File: src/rtl/rv_lsu_if.sv
// Core-to-LSU request/response channel plus LSU-to-RAM port A signals.
// master = core and RAM side, slave = the load/store unit.
interface rv_lsu_if #(
  parameter int WIDTH = 32,
  parameter int DEPTH = 1024
);
  localparam int AW = $clog2(DEPTH);

  logic             req_valid;
  logic             req_ready;
  logic             req_we;
  logic [1:0]       req_size;
  logic             req_unsigned;
  logic [31:0]      req_addr;
  logic [WIDTH-1:0] req_wdata;
  logic             rsp_valid;
  logic [WIDTH-1:0] rsp_rdata;
  logic             rsp_err;
  logic             ram_en;
  logic             ram_we;
  logic [AW-1:0]    ram_addr;
  logic [WIDTH-1:0] ram_wdata;
  logic [WIDTH-1:0] ram_rdata;

  modport master (
    output req_valid, req_we, req_size, req_unsigned, req_addr, req_wdata, ram_rdata,
    input  req_ready, rsp_valid, rsp_rdata, rsp_err, ram_en, ram_we, ram_addr, ram_wdata
  );

  modport slave (
    input  req_valid, req_we, req_size, req_unsigned, req_addr, req_wdata, ram_rdata,
    output req_ready, rsp_valid, rsp_rdata, rsp_err, ram_en, ram_we, ram_addr, ram_wdata
  );
endinterface

File: src/rtl/rv_lsu.sv
// Single-outstanding load/store unit with read-modify-write for sub-word stores.
// Optional event counters are built when RV_LSU_PERF_EN is defined.
module rv_lsu #(
  parameter int WIDTH = 32,
  parameter int DEPTH = 1024
) (
  input  logic        clk,
  input  logic        rst,
  rv_lsu_if.slave     bus,
  output logic [31:0] cnt_load,
  output logic [31:0] cnt_store,
  output logic [31:0] cnt_err
);
  localparam int AW = $clog2(DEPTH);

  typedef enum logic [2:0] {
    S_IDLE, S_READ, S_WAIT, S_WRITE, S_RSP, S_ERR_RSP
  } state_t;

  state_t           state_q, state_d;
  logic             we_q, uns_q;
  logic [1:0]       size_q;
  logic [AW+1:0]    addr_q;
  logic [WIDTH-1:0] wdata_q, rdata_q;
  logic [WIDTH-1:0] load_ext, merged;
  logic [7:0]       byte_sel;
  logic [15:0]      half_sel;
  logic             err_acc, accept;

  assign accept  = (state_q == S_IDLE) && bus.req_valid;
  assign err_acc = (bus.req_size == 2'd3)
                || (bus.req_size == 2'd1 && bus.req_addr[0])
                || (bus.req_size == 2'd2 && bus.req_addr[1:0] != 2'b00)
                || ((bus.req_addr >> (AW + 2)) != 32'd0);

  always_comb begin
    state_d  = state_q;
    byte_sel = bus.ram_rdata[{addr_q[1:0], 3'b000} +: 8];
    half_sel = bus.ram_rdata[{addr_q[1], 4'b0000} +: 16];
    merged   = bus.ram_rdata;
    load_ext = bus.ram_rdata;
    case (size_q)
      2'd0: begin
        load_ext = uns_q ? {24'd0, byte_sel} : {{24{byte_sel[7]}}, byte_sel};
        merged[{addr_q[1:0], 3'b000} +: 8] = wdata_q[7:0];
      end
      2'd1: begin
        load_ext = uns_q ? {16'd0, half_sel} : {{16{half_sel[15]}}, half_sel};
        merged[{addr_q[1], 4'b0000} +: 16] = wdata_q[15:0];
      end
      default: ;
    endcase
    case (state_q)
      S_IDLE: if (bus.req_valid) begin
        if (err_acc)                                state_d = S_ERR_RSP;
        else if (bus.req_we && bus.req_size == 2'd2) state_d = S_WRITE;
        else                                        state_d = S_READ;
      end
      S_READ:    state_d = S_WAIT;
      S_WAIT:    state_d = we_q ? S_WRITE : S_RSP;
      S_WRITE:   state_d = S_RSP;
      S_RSP:     state_d = S_IDLE;
      S_ERR_RSP: state_d = S_IDLE;
      default:   state_d = S_IDLE;
    endcase
  end

  always_ff @(posedge clk or posedge rst) begin
    if (rst) begin
      state_q <= S_IDLE;
      we_q    <= 1'b0;
      uns_q   <= 1'b0;
      size_q  <= 2'd0;
      addr_q  <= '0;
      wdata_q <= '0;
      rdata_q <= '0;
    end else begin
      state_q <= state_d;
      if (accept) begin
        we_q    <= bus.req_we;
        uns_q   <= bus.req_unsigned;
        size_q  <= bus.req_size;
        addr_q  <= bus.req_addr[AW+1:0];
        wdata_q <= bus.req_wdata;
      end
      // Sub-word stores reuse the store-data register for the merged word.
      if (state_q == S_WAIT && we_q)
        wdata_q <= merged;
      if (state_q == S_WAIT && !we_q)
        rdata_q <= load_ext;
      else if (state_q == S_WRITE || (accept && err_acc))
        rdata_q <= '0;
    end
  end

  assign bus.req_ready = (state_q == S_IDLE);
  assign bus.rsp_valid = (state_q == S_RSP) || (state_q == S_ERR_RSP);
  assign bus.rsp_err   = (state_q == S_ERR_RSP);
  assign bus.rsp_rdata = rdata_q;
  assign bus.ram_en    = (state_q == S_READ) || (state_q == S_WRITE);
  assign bus.ram_we    = (state_q == S_WRITE);
  assign bus.ram_addr  = addr_q[AW+1:2];
  assign bus.ram_wdata = (state_q == S_WRITE) ? wdata_q : '0;

`ifdef RV_LSU_PERF_EN
  logic [31:0] cnt_load_q, cnt_store_q, cnt_err_q;

  always_ff @(posedge clk or posedge rst) begin
    if (rst) begin
      cnt_load_q  <= '0;
      cnt_store_q <= '0;
      cnt_err_q   <= '0;
    end else begin
      if (state_q == S_RSP && !we_q) cnt_load_q  <= cnt_load_q + 32'd1;
      if (state_q == S_RSP && we_q)  cnt_store_q <= cnt_store_q + 32'd1;
      if (state_q == S_ERR_RSP)      cnt_err_q   <= cnt_err_q + 32'd1;
    end
  end

  assign cnt_load  = cnt_load_q;
  assign cnt_store = cnt_store_q;
  assign cnt_err   = cnt_err_q;
`else
  assign cnt_load  = 32'd0;
  assign cnt_store = 32'd0;
  assign cnt_err   = 32'd0;
`endif
endmodule

File: src/flat_wrapper.sv
// flat-port wrapper written by rule: the top's interface ports become plain ports
module rv_lsu_flat 
#(
  parameter int WIDTH = 32,
  parameter int DEPTH = 1024
)
  (clk, rst, cnt_load, cnt_store, cnt_err, bus_req_valid, bus_req_we, bus_req_size, bus_req_unsigned, bus_req_addr, bus_req_wdata, bus_ram_rdata, bus_req_ready, bus_rsp_valid, bus_rsp_rdata, bus_rsp_err, bus_ram_en, bus_ram_we, bus_ram_addr, bus_ram_wdata);
  rv_lsu_if #(.WIDTH(WIDTH), .DEPTH(DEPTH)) bus_i ();
  input  logic clk;
  input  logic rst;
  output logic [31:0] cnt_load;
  output logic [31:0] cnt_store;
  output logic [31:0] cnt_err;
  input wire logic [$bits(bus_i.req_valid)-1:0] bus_req_valid;
  input wire logic [$bits(bus_i.req_we)-1:0] bus_req_we;
  input wire logic [$bits(bus_i.req_size)-1:0] bus_req_size;
  input wire logic [$bits(bus_i.req_unsigned)-1:0] bus_req_unsigned;
  input wire logic [$bits(bus_i.req_addr)-1:0] bus_req_addr;
  input wire logic [$bits(bus_i.req_wdata)-1:0] bus_req_wdata;
  input wire logic [$bits(bus_i.ram_rdata)-1:0] bus_ram_rdata;
  output wire logic [$bits(bus_i.req_ready)-1:0] bus_req_ready;
  output wire logic [$bits(bus_i.rsp_valid)-1:0] bus_rsp_valid;
  output wire logic [$bits(bus_i.rsp_rdata)-1:0] bus_rsp_rdata;
  output wire logic [$bits(bus_i.rsp_err)-1:0] bus_rsp_err;
  output wire logic [$bits(bus_i.ram_en)-1:0] bus_ram_en;
  output wire logic [$bits(bus_i.ram_we)-1:0] bus_ram_we;
  output wire logic [$bits(bus_i.ram_addr)-1:0] bus_ram_addr;
  output wire logic [$bits(bus_i.ram_wdata)-1:0] bus_ram_wdata;
  assign bus_i.req_valid = bus_req_valid;
  assign bus_i.req_we = bus_req_we;
  assign bus_i.req_size = bus_req_size;
  assign bus_i.req_unsigned = bus_req_unsigned;
  assign bus_i.req_addr = bus_req_addr;
  assign bus_i.req_wdata = bus_req_wdata;
  assign bus_i.ram_rdata = bus_ram_rdata;
  assign bus_req_ready = bus_i.req_ready;
  assign bus_rsp_valid = bus_i.rsp_valid;
  assign bus_rsp_rdata = bus_i.rsp_rdata;
  assign bus_rsp_err = bus_i.rsp_err;
  assign bus_ram_en = bus_i.ram_en;
  assign bus_ram_we = bus_i.ram_we;
  assign bus_ram_addr = bus_i.ram_addr;
  assign bus_ram_wdata = bus_i.ram_wdata;
  rv_lsu #(.WIDTH(WIDTH), .DEPTH(DEPTH)) u_core (.clk(clk), .rst(rst), .bus(bus_i), .cnt_load(cnt_load), .cnt_store(cnt_store), .cnt_err(cnt_err));
endmodule
File: config.mk
export PLATFORM = asap7
export DESIGN_NAME = rv_lsu_flat
export DESIGN_NICKNAME = d
export VERILOG_FILES = /design/src/rtl/rv_lsu_if.sv /design/src/rtl/rv_lsu.sv /design/src/flat_wrapper.sv
export SDC_FILE = /design/constraint.sdc
export NUM_CORES = 1
export LEC_CHECK = 0
export BUFFER_PORTS_ARGS = -buffer_cell BUFx2_ASAP7_75t_R
export CORE_MARGIN = 1
export CORE_UTILIZATION = 52
export CORNER = TC
export CTS_CLUSTER_DIAMETER = 10
export DETAILED_ROUTE_END_ITERATION = 6
export GPL_TIMING_DRIVEN = 1
export PLACE_DENSITY = 0.85
export SYNTH_ARGS = -nofsm -noshare
export SYNTH_HDL_FRONTEND = slang
export SYNTH_SLANG_ARGS = --single-unit
File: constraint.sdc
# times in ps, capacitances in fF
create_clock -name clk -period 395 [get_ports clk]
set_clock_uncertainty 10 [all_clocks]
set_input_delay 59.25 -clock clk [delete_from_list [all_inputs] [get_ports clk]]
set_output_delay 59.25 -clock clk [all_outputs]
set_load 1 [all_outputs]
Word level (Yosys, flattened, before mapping)

Index checks and enable logic that the tools add are counted.

Output and inout bits: 175
Logic and storage cells: 61
Register bits after elaboration: 83

Shifts and indexed selects: 6
Eq/ne operators: 10
Reductions and logical operators: 20
Multiplexer cells: 16
$add $sub $neg: 2

Operators with widths:

| cell                                                  | number |
|---|---|
| 2-to-1 mux 32 bit                                     | 7 |
| one-hot mux 32 bit (2 select lines)                   | 2 |
| bitwise mux 32 bit                                    | 2 |
| nonzero test 32 bit                                   | 1 |
| variable shift 16 x 7 -> 32 bit, first input constant | 1 |
| variable shift 8 x 7 -> 32 bit, first input constant  | 1 |
| indexed part select 16 x 7 -> 32 bit                  | 1 |
| indexed part select 32 x 6 -> 16 bit                  | 1 |
| indexed part select 32 x 6 -> 8 bit                   | 1 |
| indexed part select 8 x 7 -> 32 bit                   | 1 |
| negator 5 -> 7 bit                                    | 2 |
| one-hot mux 3 bit (4 select lines)                    | 1 |
| 2-to-1 mux 3 bit                                      | 3 |
| logical AND 1 bit                                     | 7 |
| == test 3 x 2 -> 1 bit, second input constant         | 2 |
| == test 3 bit, second input constant                  | 2 |
| logical OR 1 bit                                      | 6 |
| nonzero test 2 bit                                    | 3 |
| == test 2 x 1 -> 1 bit, second input constant         | 2 |
| == test 2 bit, second input constant                  | 2 |
| == test 3 x 1 -> 1 bit, second input constant         | 1 |
| logical NOT 3 bit                                     | 1 |
| logical NOT 2 bit                                     | 1 |
| 2-to-1 mux 2 bit                                      | 1 |
| other kinds (2)                                       | 2 |

Depth between registers and ports, before layout

Gate-level depths: netlist of run 1.

Word-level depth: 9
Gate-level depth with buffers: 8
Gate-level depth less buffers: 5

Worst setup path after synthesis of run 1

No wires, ideal clock.

Kind: flip-flop to flip-flop
Start point: reg u_core.state_q[2]
End point: reg u_core.rdata_q[16], in the netlist u_core.bus.rsp_rdata[16]
Stages on the path, launching flop included: 8
Arrival time: 267.0 ps
Slack: 97.2 ps
Data required time: 364.2 ps
Library setup time: 20.8 ps
Clock period less this slack: 297.8 ps
Path buffers: 2
Path through: DFFASRHQNx1 > AND3x1 > BUFx6f > NAND2x2 > AO31x2 > AND3x4 > BUFx6f > AO32x2

Cells in the longest elaborated chain, start to end: 5
Elaborated cells between the ends (all ways): 9

RTL lines:

| what                         | RTL line           | source |
|---|---|---|
| start, declared              | rv_lsu.sv:20       | `state_t state_q, state_d;` |
| start signal, assigned       | rv_lsu.sv:78       | `state_q <= state_d;` |
| logical NOT 3 bit            | n/a                |  |
| net bus_req_ready            | flat_wrapper.sv:21 | `output wire logic [$bits(bus_i.req_ready)-1:0] bus_req_ready;` |
| logical AND 1 bit            | rv_lsu.sv:30       | `assign accept = (state_q == S_IDLE) && bus.req_valid;` |
| logical AND 1 bit            | rv_lsu.sv:91       | `else if (state_q == S_WRITE \|\| (accept && err_acc))` |
| logical OR 1 bit             | rv_lsu.sv:91       |  |
| nonzero test 2 bit (no line) | n/a                |  |
| end signal, assigned         | rv_lsu.sv:90       | `rdata_q <= load_ext;` |
| end, declared                | rv_lsu.sv:24       | `logic [WIDTH-1:0] wdata_q, rdata_q;` |

The timed path passes the listed nets, and every way through them passes these cells.
A chain may end at the register's enable or synchronous reset.

Final worst setup path of run 1

Start point: reg u_core.state_q[2]
End point: out bus_ram_wdata[4]

Cells in the longest elaborated chain, start to end: 2

RTL lines:

| what                   | RTL line           | source |
|---|---|---|
| == test 3 x 2 -> 1 bit | rv_lsu.sv:103      | `assign bus.ram_wdata = (state_q == S_WRITE) ? wdata_q : '0;` |
| 2-to-1 mux 32 bit      | rv_lsu.sv:103      |  |
| end, declared          | flat_wrapper.sv:28 | `output wire logic [$bits(bus_i.ram_wdata)-1:0] bus_ram_wdata;` |

No other way between the ends.

==> key figures, run 1 <==
Logic synthesis
  – Syn Std Cell Area: roughly 96 um2
  – Post-synth top cells: BUFx2, DFFASRHQNx1, INVx1
  – Syn Area/Cell: around 0.12 um2
  – Synth Register Bits: 83
  – Area leader, netlist: DFFASRHQNx1
  – Synth Flop Type: DFFASRHQNx1
  – Post-synthesis cell count: between 700 and 800
  – Yosys warns: 1
  – Asr flop ratio synth: 100%
  – Top cells by area, synth: DFFASRHQNx1, BUFx2, OA211x2
  – Most common cell in the netlist: BUFx2
  – Register area share after synthesis: about a third
  – Yosys top cell area share: roughly a third
  – Synth cell types: 35

Pwr
  – Pwr dens: about 15000 mW/mm2
  – Sw frac: 43.8%
  – Switching Power: approximately 730 uW
  – Combinational power share: roughly three fifths
  – Peak supply drop: 3.84 mV
  – Clk pwr share: 8.8%
  – Leakage power: ~0.079 uW
  – Pint: approximately 940 uW
  – Flop pwr share: 29.5%

Critical path
  – Worst-path maximum fanout: 50
  – Critical path arrival: between 300 and 400 ps
  – CP Data Required Time: approximately 330 ps
  – Critical path launch point type: register
  – Bufs and invs on worst path: 3
  – Slowest cell delay on critical path: around 84 ps
  – CP max stage cell: DFFASRHQNx1
  – R2r setup slk: 52 ps
  – CP top delay family: buffers and inverters
  – Setup crit end kind: output port
  – Crit path cell chain: INVx1 -> OR3x1 -> BUFx6f -> NOR2x1 -> BUFx2
  – Crit path kind: register to output port

Clocking
  – CTS buffer count: 9
  – Hold buffer count at cts: 0
  – Worst-Skew Late Latency: between 60 and 70 ps
  – Post-CTS sizing: 0
  – TritonCTS clock tree: done
  – CTS root buf: BUFx4
  – Clock transition at the registers of the reported paths: around 27 ps
  – # clock sinks: 83
  – Setup bufs post-CTS: 0
  – CTS Buffer Depth: 2
  – H-tree levels: 3

Placed design
  – Gpl congestion: approximately 0.58
  – DP Wirelength: between 1.5 and 2 mm
  – Cell Area, Placed: 109 um2
  – # port buffers: about 180

Timing
  – TNS Setup: 0 ps
  – Fmax: 2650 MHz
  – Final max-slew violation count: 0
  – Least-Margin Pin Slew: around 180 ps
  – Final hold vios: 0
  – Final setup viols: 0
  – Period Utilization, post-route: ~96%
  – RSZ-0062 raised after global routing: false
  – Minimum clock period: 378 ps
  – Rel. slew slack: a little over two fifths

Flow run
  – Max_cap viols: 0

Final layout
  – Final Cell Area: between 100 and 150 um2
  – Share of cells above drive strength 1: approximately two fifths
  – Antenna diode count: 0
  – Nets: roughly 1.1k
  – Filler instances: about 1.0k
  – Layout area overhead: 15.9%

Detailed routing
  – Post-route ant nets: 0
  – Routed len/inst: about 2.2 um
  – Vias/cell: between 7 and 8
  – Vias: just over 8k
  – Drt pass-1 iters: 4
  – Initial DRC count: between 200 and 250
  – WL final: between 2 and 2.5 mm
  – Residual DRC: 0

Floorplan
  – Top Ports: ~280
  – Row cnt: between 40 and 50
  – Die X: between 15 and 20 um
  – Die Ht: 15.6 um
  – Initial Utilization: 53.6%
  – Die area: ~240 um2
  – CORE AREA: between 150 and 200 um2

Global routing
  – GRT overflow: 0
  – Total track usage: between 10% and 20%
  – Vias in the first global route: approximately 7.3k
  – Global-route wire length before repair: ~3.7 mm
  – Largest net degree at the start of global routing: between 50 and 60

Worst hold path
  – Hold/Removal Path Class: primary input to register

Run status
  – Status: complete, no violations
==> per-stage QoR <==
stage	hold WS [ps]	setup WS [ps]	util [%]	cells	total power (uW)
2_1_floorplan	47.3	97.2	-	967	1390
3_3_place_gp	51.7	70.8	61.1	1103	1500
3_5_place_dp	50.8	63.3	61.1	1103	1520
4_1_cts	0.478	21.7	61.9	1119	1660
5_1_grt	0.137	3.01	62.1	1123	1730
6_report	4.40	16.9	62.1	1123	1670
==> flip-flops by register name (all words and copies together) (netlist names) <==
register,cells
u_core.we_q,1
u_core.addr_q,12
u_core.state_q,3
u_core.size_q,2
u_core.bus.rsp_rdata,32
u_core.wdata_q,32
u_core.uns_q,1
==> cell usage in the layout (no fill, tap or decap), drive strengths merged, types with 5 or more instances in the layout <==
cell type / netlist / layout
OR3: 35 / 35
AO221: 14 / 14
AND3: 24 / 24
NAND2: 56 / 56
BUF: 166 / 219
NOR2: 53 / 53
TIELO: 1 / 96
AO32: 22 / 22
OAI22: 8 / 8
OR4: 5 / 5
AND4: 15 / 15
AO21: 46 / 46
AO222: 5 / 5
OA21: 22 / 22
TIEHI: 1 / 83
INV: 75 / 80
OA22: 10 / 10
OA211: 71 / 71
OAI21: 10 / 10
AOI21: 15 / 15
DFFASRHQN: 83 / 83
AND2: 29 / 29
OR2: 15 / 15
==> layout make-up <==
| type | count | area [um2] | area share [%] |
|---|---|---|---|
| clock inverter | 5 | 0.467 | 0.421 |
| timing repair buffer | 208 | 15.7 | 14.1 |
| clock buffer | 11 | 1.06 | 0.960 |
| inverter | 75 | 3.31 | 2.98 |
| multi-input combinational | 464 | 48.2 | 43.5 |
| sequential | 83 | 31.5 | 28.4 |
| tap | 98 | 2.86 | 2.58 |
| tie | 179 | 7.83 | 7.06 |
==> tightest hold or removal path, stage by stage <==
cell	delay (ps)
BUFx2	16
AOI21x1	12
OAI22x1	9
==> worst paths after layout <==
path / start / endpoint / cells after the start
max reg2reg: u_core.addr_q[1]$_DFFE_PP0P_ / u_core.bus.rsp_rdata[31]$_DFFE_PP0P_ / 6
min in group asynchronous: rst / u_core.bus.rsp_rdata[11]$_DFFE_PP0P_ / 2
max: u_core.state_q[2]$_DFFE_PP0P_ / bus_ram_wdata[4] / 5
max in group asynchronous: rst / u_core.wdata_q[24]$_DFFE_PP0P_ / 3
min: bus_req_wdata[28] / u_core.wdata_q[28]$_DFFE_PP0P_ / 3
min reg2reg: u_core.wdata_q[24]$_DFFE_PP0P_ / u_core.wdata_q[24]$_DFFE_PP0P_ / 1
==> power groups by stage <==
stage,Sequential [uW],Clock (uW),Combinational [uW]
2_1_floorplan,466,0,921
3_3_place_gp,496,0,1010
3_5_place_dp,498,0,1020
4_1_cts,490,147,1020
5_1_grt,498,154,1070
6_report,492,146,1030
==> metal layers <==
layer / wire (um) / share of wire (%) / global-route usage (%) / vias up
M7: 0 / 0 / 0 / -
M6: 0 / 0 / 0 / 0
M5: 148 / 5.9 / 5.04 / 0
M4: 403 / 16 / 5.12 / 168
M3: 1170 / 47 / 23.0 / 834
M2: 772 / 31 / 25.7 / 4177
M1: - / - / - / 2930
==> kinds of logic (layout without fill, tap and decap cells) <==
| kind of cell | after synthesis | in the layout | share of synthesized area, % |
|---|---|---|---|
| and+or+nand+nor | 233 | 233 | 22.1 |
| AOI/OAI and AO/OA | 231 | 231 | 28.4 |
| DFF | 83 | 83 | 32.9 |
| other | 2 | 179 | 0.0914 |
| buffers and inverters | 241 | 299 | 16.6 |
Power figures use the tool's default switching activity.
==> inputs of run 2 (changes only) <==
- CORE_UTILIZATION: 52 -> 56
- PLACE_DENSITY: 0.85 -> 0.89
- RECOVER_POWER: unset -> 100
- clock period: 395 -> 445 ps (I/O delays scaled with it)
==> key figures, run 2 (synthesized netlist as in run 1, its figures left out) <==
Run status
  – Status: finished with violations
  – Failing checks: slew limit

Global routing
  – Vias in the first global route: roughly 7.4k
  – Total track usage: between 10% and 20%
  – GR Layer Usage M3: 24.5%
  – GR Layer Usage M2: between 20% and 30%
  – GRT overflow: 0
  – Most Crowded Layer GR: M2
  – Largest net degree at the start of global routing: 72
  – Global-route wire length before repair: ~3.7 mm
  – M4 Use GR: between 6 and 7%

Clocking
  – # clock sinks: slightly above 80
  – TritonCTS clock tree: done
  – CTS buffer count: 9
  – Post-CTS sizing: 0
  – Setup bufs post-CTS: 0
  – Worst-Skew Late Latency: around 66 ps
  – CTS root buf: BUFx4
  – Clock transition at the registers of the reported paths: 25 ps
  – CTS Buffer Depth: 2
  – H-tree levels: 3
  – Hold buffer count at cts: 0

Pwr
  – Pwr dens: 13500 mW/mm2
  – Pwr Total: between 1000 and 1500 uW
  – Combinational power share: 60.2%
  – Pint: roughly 850 uW
  – Clk pwr share: between 10 and 15%
  – Sw frac: between 40 and 50%
  – Switching Power: ~630 uW
  – Peak supply drop: around 4.8 mV
  – Flop pwr share: roughly 29%
  – Leakage power: 0.0783 uW

Critical path
  – Setup crit end kind: register
  – Critical path launch point type: register
  – Slowest cell delay on critical path: 84 ps
  – Worst-case reg-to-reg path depth: 5
  – CP Data Required Time: between 400 and 500 ps
  – Worst R2R End: u_core.bus.rsp_rdata[16]$_DFFE_PP0P_
  – Critical path arrival: roughly 430 ps
  – Worst-path maximum fanout: 18
  – R2r setup slk: about 56 ps
  – Crit path cell chain: AND3x1 -> NAND2x1 -> AO31x2 -> AND3x4 -> AO32x2
  – CP max stage cell: DFFASRHQNx1
  – Setup crit start: u_core.state_q[1]$_DFFE_PP0P_
  – Crit path capture: u_core.bus.rsp_rdata[16]$_DFFE_PP0P_
  – Crit path kind: register to register
  – Reg2reg start: u_core.state_q[1]$_DFFE_PP0P_

Timing
  – Rel. slew slack: -12.9%
  – Final max-slew violation count: 42
  – Minimum clock period: about 390 ps
  – Least-Margin Pin Slew: roughly 360 ps
  – Fmax: approximately 2600 MHz
  – TNS Setup: 0 ps
  – Period Utilization, post-route: between 80% and 90%
  – Final hold vios: 0
  – RSZ-0062 raised after global routing: false
  – Final setup viols: 0

Final layout
  – Most frequent cells in the layout: BUFx2, TIELOx1, DFFASRHQNx1, TIEHIx1, INVx1
  – Layout area overhead: 15.0%
  – Area of the multi-input gates: between 40 and 50 um2
  – Antenna diode count: 0
  – Register area: roughly 31 um2
  – Filler instances: between 900 and 1k
  – Leading cell type in the layout, fill and taps excluded: BUFx2
  – Nets: roughly 1.1k
  – Share of cells above drive strength 1: 37.4%

Detailed routing
  – Wl on M2: between 700 and 800 um
  – M3 routed WL: between 1 and 1.5 mm
  – Vias/cell: ~7.3
  – Residual DRC: 0
  – WL final: about 2.5 mm
  – Wire length on M4: roughly 440 um
  – Routed len/inst: roughly 2.2 um
  – Initial DRC count: around 340
  – Drt pass-1 iters: 5
  – Vias: 8119
  – Post-route ant nets: 0

Flow run
  – Max_cap viols: 0

Floorplan
  – Top Ports: approximately 280
  – Die X: 15.1 um
  – CORE AREA: between 150 and 200 um2
  – Die area: between 200 and 250 um2
  – Die Ht: around 15 um
  – Row cnt: 48
  – Initial Utilization: approximately 57%

Placed design
  – Gpl congestion: 0.591
  – DP Wirelength: ~1.9 mm
  – # port buffers: 181

Worst hold path
  – Hold/Removal Path Class: primary input to register
-- run 2: cell count changes in the layout (fill, tap and decap cells not counted), sizes merged --
cell  change
BUF       -7
INV       -5
-- run 2: worst max-delay path: cells and delay by family, from the launching register on --
family | cells | cell delay (ps)
flip-flops | 1 | 84
AND/OR/NAND/NOR | 3 | 158
AO/OA/AOI/OAI | 2 | 113
-- run 2: worst min-delay path by stage --
stage                                         from                             end  slack, ps  depth (start not counted)
finish                            bus_req_unsigned        u_core.uns_q$_DFFE_PP0P_         10                          2
global route                      bus_req_unsigned        u_core.uns_q$_DFFE_PP0P_          6                          2
CTS                               bus_req_unsigned        u_core.uns_q$_DFFE_PP0P_          9                          2
detailed placement  u_core.wdata_q[28]$_DFFE_PP0P_  u_core.wdata_q[28]$_DFFE_PP0P_         49                          1
global placement    u_core.wdata_q[29]$_DFFE_PP0P_  u_core.wdata_q[29]$_DFFE_PP0P_         49                          1
floorplan           u_core.wdata_q[24]$_DFFE_PP0P_  u_core.wdata_q[24]$_DFFE_PP0P_         47                          1
-- run 2: cell type report --
cell class | instances | share of cell area (%)
multi-input cells | 464 | 43.7
flip-flops and latches | 83 | 28.6
repair buffers | 196 | 13.2
tie cells | 179 | 7.12
inverters | 75 | 2.98
well taps | 96 | 2.54
clock buffers | 16 | 1.79
-- run 2: power by group through the flow --
stage	logic (uW)	registers [uW]	clock network (uW)
floorplan	818	413	0
global placement	878	440	0
detailed placement	884	441	0
CTS	887	435	154
global route	929	443	160
finish	892	436	153
-- run 2: through the flow --
stage | util (%) | hold WS (ps) | instance area [um2] | cells | setup slack (ps)
final | 65.2 | 10.1 | 110 | 1109 | 56.0
after global routing | 65.2 | 6.34 | 110 | 1109 | 39.5
after CTS | 65.4 | 9.07 | 110 | 1109 | 70.0
after detailed placement | 64.2 | 49.5 | 108 | 1093 | 71.6
after global placement | 64.2 | 49.0 | 108 | 1093 | 72.2
after floorplan | - | 47.3 | 103 | 967 | 140
-- run 2: metal layers --
| layer | up-vias | part of all wire [%] |
|---|---|---|
| M5 | 2 | 5.6 |
| M4 | 166 | 18 |
| M2 | 4183 | 29 |
| M7 | - | 0 |
| M6 | 0 | 0 |
| M1 | 2906 | - |
| M3 | 862 | 48 |
==> inputs of run 3 (changes only) <==
- CORE_UTILIZATION: 56 -> 52
- PLACE_DENSITY: 0.89 -> 0.83
- clock period: 445 -> 427 ps (I/O delays scaled with it)
==> key figures, run 3 (synthesized netlist as in run 1, its figures left out) <==
Clocking
  – CTS Buffer Depth: 2
  – Setup bufs post-CTS: 0
  – TritonCTS clock tree: done
  – CTS root buf: BUFx4
  – # clock sinks: 83
  – Post-CTS sizing: 0
  – H-tree levels: 3
  – Worst-Skew Late Latency: around 67 ps
  – Clock transition at the registers of the reported paths: roughly 27 ps
  – Hold buffer count at cts: 0
  – CTS buffer count: 9

Critical path
  – CP Data Required Time: around 470 ps
  – Worst-case reg-to-reg path depth: 5
  – R2r setup slk: slightly above 30 ps
  – Critical path launch point type: register
  – Reg2reg start: u_core.state_q[2]$_DFFE_PP0P_
  – Critical path arrival: about 430 ps
  – Crit path cell chain: AND3x1 -> NAND2x1 -> AO31x2 -> AND3x4 -> AO32x2
  – Worst R2R End: u_core.bus.rsp_rdata[17]$_DFFE_PP0P_
  – Crit path kind: register to register
  – CP max stage cell: DFFASRHQNx1
  – Setup crit end kind: register
  – Worst-path maximum fanout: 18
  – Slowest cell delay on critical path: 84 ps

Timing
  – Rel. slew slack: -127%
  – Worst setup margin: ~31 ps
  – Least-Margin Pin Slew: around 730 ps
  – RSZ-0062 raised after global routing: false
  – Period Utilization, post-route: 92.7%
  – Minimum clock period: 396 ps
  – Fmax: 2530 MHz
  – Final setup viols: 0
  – Final max-slew violation count: between 80 and 90
  – Final hold vios: 0
  – TNS Setup: 0 ps

Worst hold path
  – Hold/Removal Path Class: primary input to register
  – Min-delay src: bus_req_unsigned
  – Hold Crit Depth: 2
  – Hold Path Sink: u_core.uns_q$_DFFE_PP0P_

Run status
  – Status: finished with violations
  – Failing checks: capacitance limit, slew limit

Final layout
  – Filler instances: about 1.0k
  – Antenna diode count: 0
  – Layout area overhead: 14.9%
  – Most frequent cells in the layout: BUFx2, TIELOx1, DFFASRHQNx1, TIEHIx1, INVx1
  – Share of cells above drive strength 1: a little under two fifths
  – Leading cell type in the layout, fill and taps excluded: BUFx2
  – Nets: ~1.1k

Global routing
  – Total track usage: 12.1%
  – Vias in the first global route: 7223
  – GRT overflow: 0
  – Global-route wire length before repair: 3.76 mm
  – Largest net degree at the start of global routing: 84

Detailed routing
  – Initial DRC count: around 320
  – Residual DRC: 0
  – Post-route ant nets: 0
  – Vias/cell: between 7 and 8
  – Vias: slightly above 8k
  – WL final: 2.47 mm
  – Drt pass-1 iters: 4
  – Routed len/inst: approximately 2.2 um

Floorplan
  – CORE AREA: around 180 um2
  – Initial Utilization: between 50% and 60%
  – Top Ports: 278
  – Die Ht: approximately 16 um
  – Die X: 15.6 um
  – Die area: about 240 um2
  – Row cnt: 49

Placed design
  – Placement Setup Slack: between 60 and 70 ps
  – DP Wirelength: roughly 1.9 mm
  – Gpl congestion: between 0.5 and 0.6
  – # port buffers: 181

Pwr
  – Peak supply drop: about 4.5 mV
  – Leakage power: between 0.07 and 0.08 uW
  – Pwr dens: between 10000 and 15000 mW/mm2

Flow run
  – Max_cap viols: 1
[run 3: changes by cell type in the layout (fill, tap and decap cells not counted), sizes merged]
cell and change:
INV +2, BUF -3
[run 3: power by group]
group | switching (uW) | internal, uW
registers | 95.8 | 358
clock network | 79.4 | 79.3
logic | 482 | 451
[run 3: critical path: cells and delay by family, from the launching register on]
kind	cells	cell delay [ps]
compound gates	2	113
simple gates	3	162
flops	1	84
[run 3: worst max path at each step]
stage | start | endpoint | depth (start not counted)
after detailed placement | u_core.size_q[0]$_DFFE_PP0P_ | u_core.bus.rsp_rdata[10]$_DFFE_PP0P_ | 4
after floorplan | u_core.state_q[2]$_DFFE_PP0P_ | bus_ram_wdata[10] | 5
after global routing | u_core.state_q[2]$_DFFE_PP0P_ | bus_ram_wdata[4] | 5
final | u_core.state_q[2]$_DFFE_PP0P_ | u_core.bus.rsp_rdata[17]$_DFFE_PP0P_ | 5
after CTS | u_core.state_q[2]$_DFFE_PP0P_ | bus_ram_wdata[6] | 5
after global placement | u_core.size_q[0]$_DFFE_PP0P_ | u_core.bus.rsp_rdata[8]$_DFFE_PP0P_ | 4
[run 3: metrics by stage]
step | cell area (um2) | utilization (%) | hold slack, ps | total power [uW] | std cells
2_1_floorplan | 103 | - | 47.3 | 1280 | 967
3_3_place_gp | 108 | 60.6 | 48.8 | 1380 | 1094
3_5_place_dp | 108 | 60.6 | 49.5 | 1380 | 1094
4_1_cts | 110 | 61.7 | 4.42 | 1540 | 1110
5_1_grt | 110 | 61.6 | 0.104 | 1600 | 1110
6_report | 110 | 61.6 | 6.18 | 1550 | 1110
[run 3: layout make-up]
cell class                      instances  area, um2  share of cell area, %
Clock buffer                           14       1.78                   1.62
Clock inverter                          2      0.160                  0.146
Inverter                               75       3.28                   2.98
Multi-Input combinational cell        464       48.1                   43.7
Sequential cell                        83       31.5                   28.6
Tap cell                               98       2.86                   2.60
Tie cell                              179       7.83                   7.12
Timing Repair Buffer                  195       14.5                   13.2
[run 3: layer usage]
| layer | vias to the layer above | GRT usage (%) | part of all wire [%] | routed length [um] |
|---|---|---|---|---|
| M1 | 2904 | - | - | - |
| M3 | 895 | 23.4 | 47 | 1170 |
| M5 | 0 | 3.90 | 5.0 | 123 |
| M2 | 4144 | 26.6 | 31 | 757 |
| M7 | - | 0 | 0 | 0 |
| M4 | 162 | 5.51 | 17 | 418 |
| M6 | 0 | 0 | 0 | 0 |
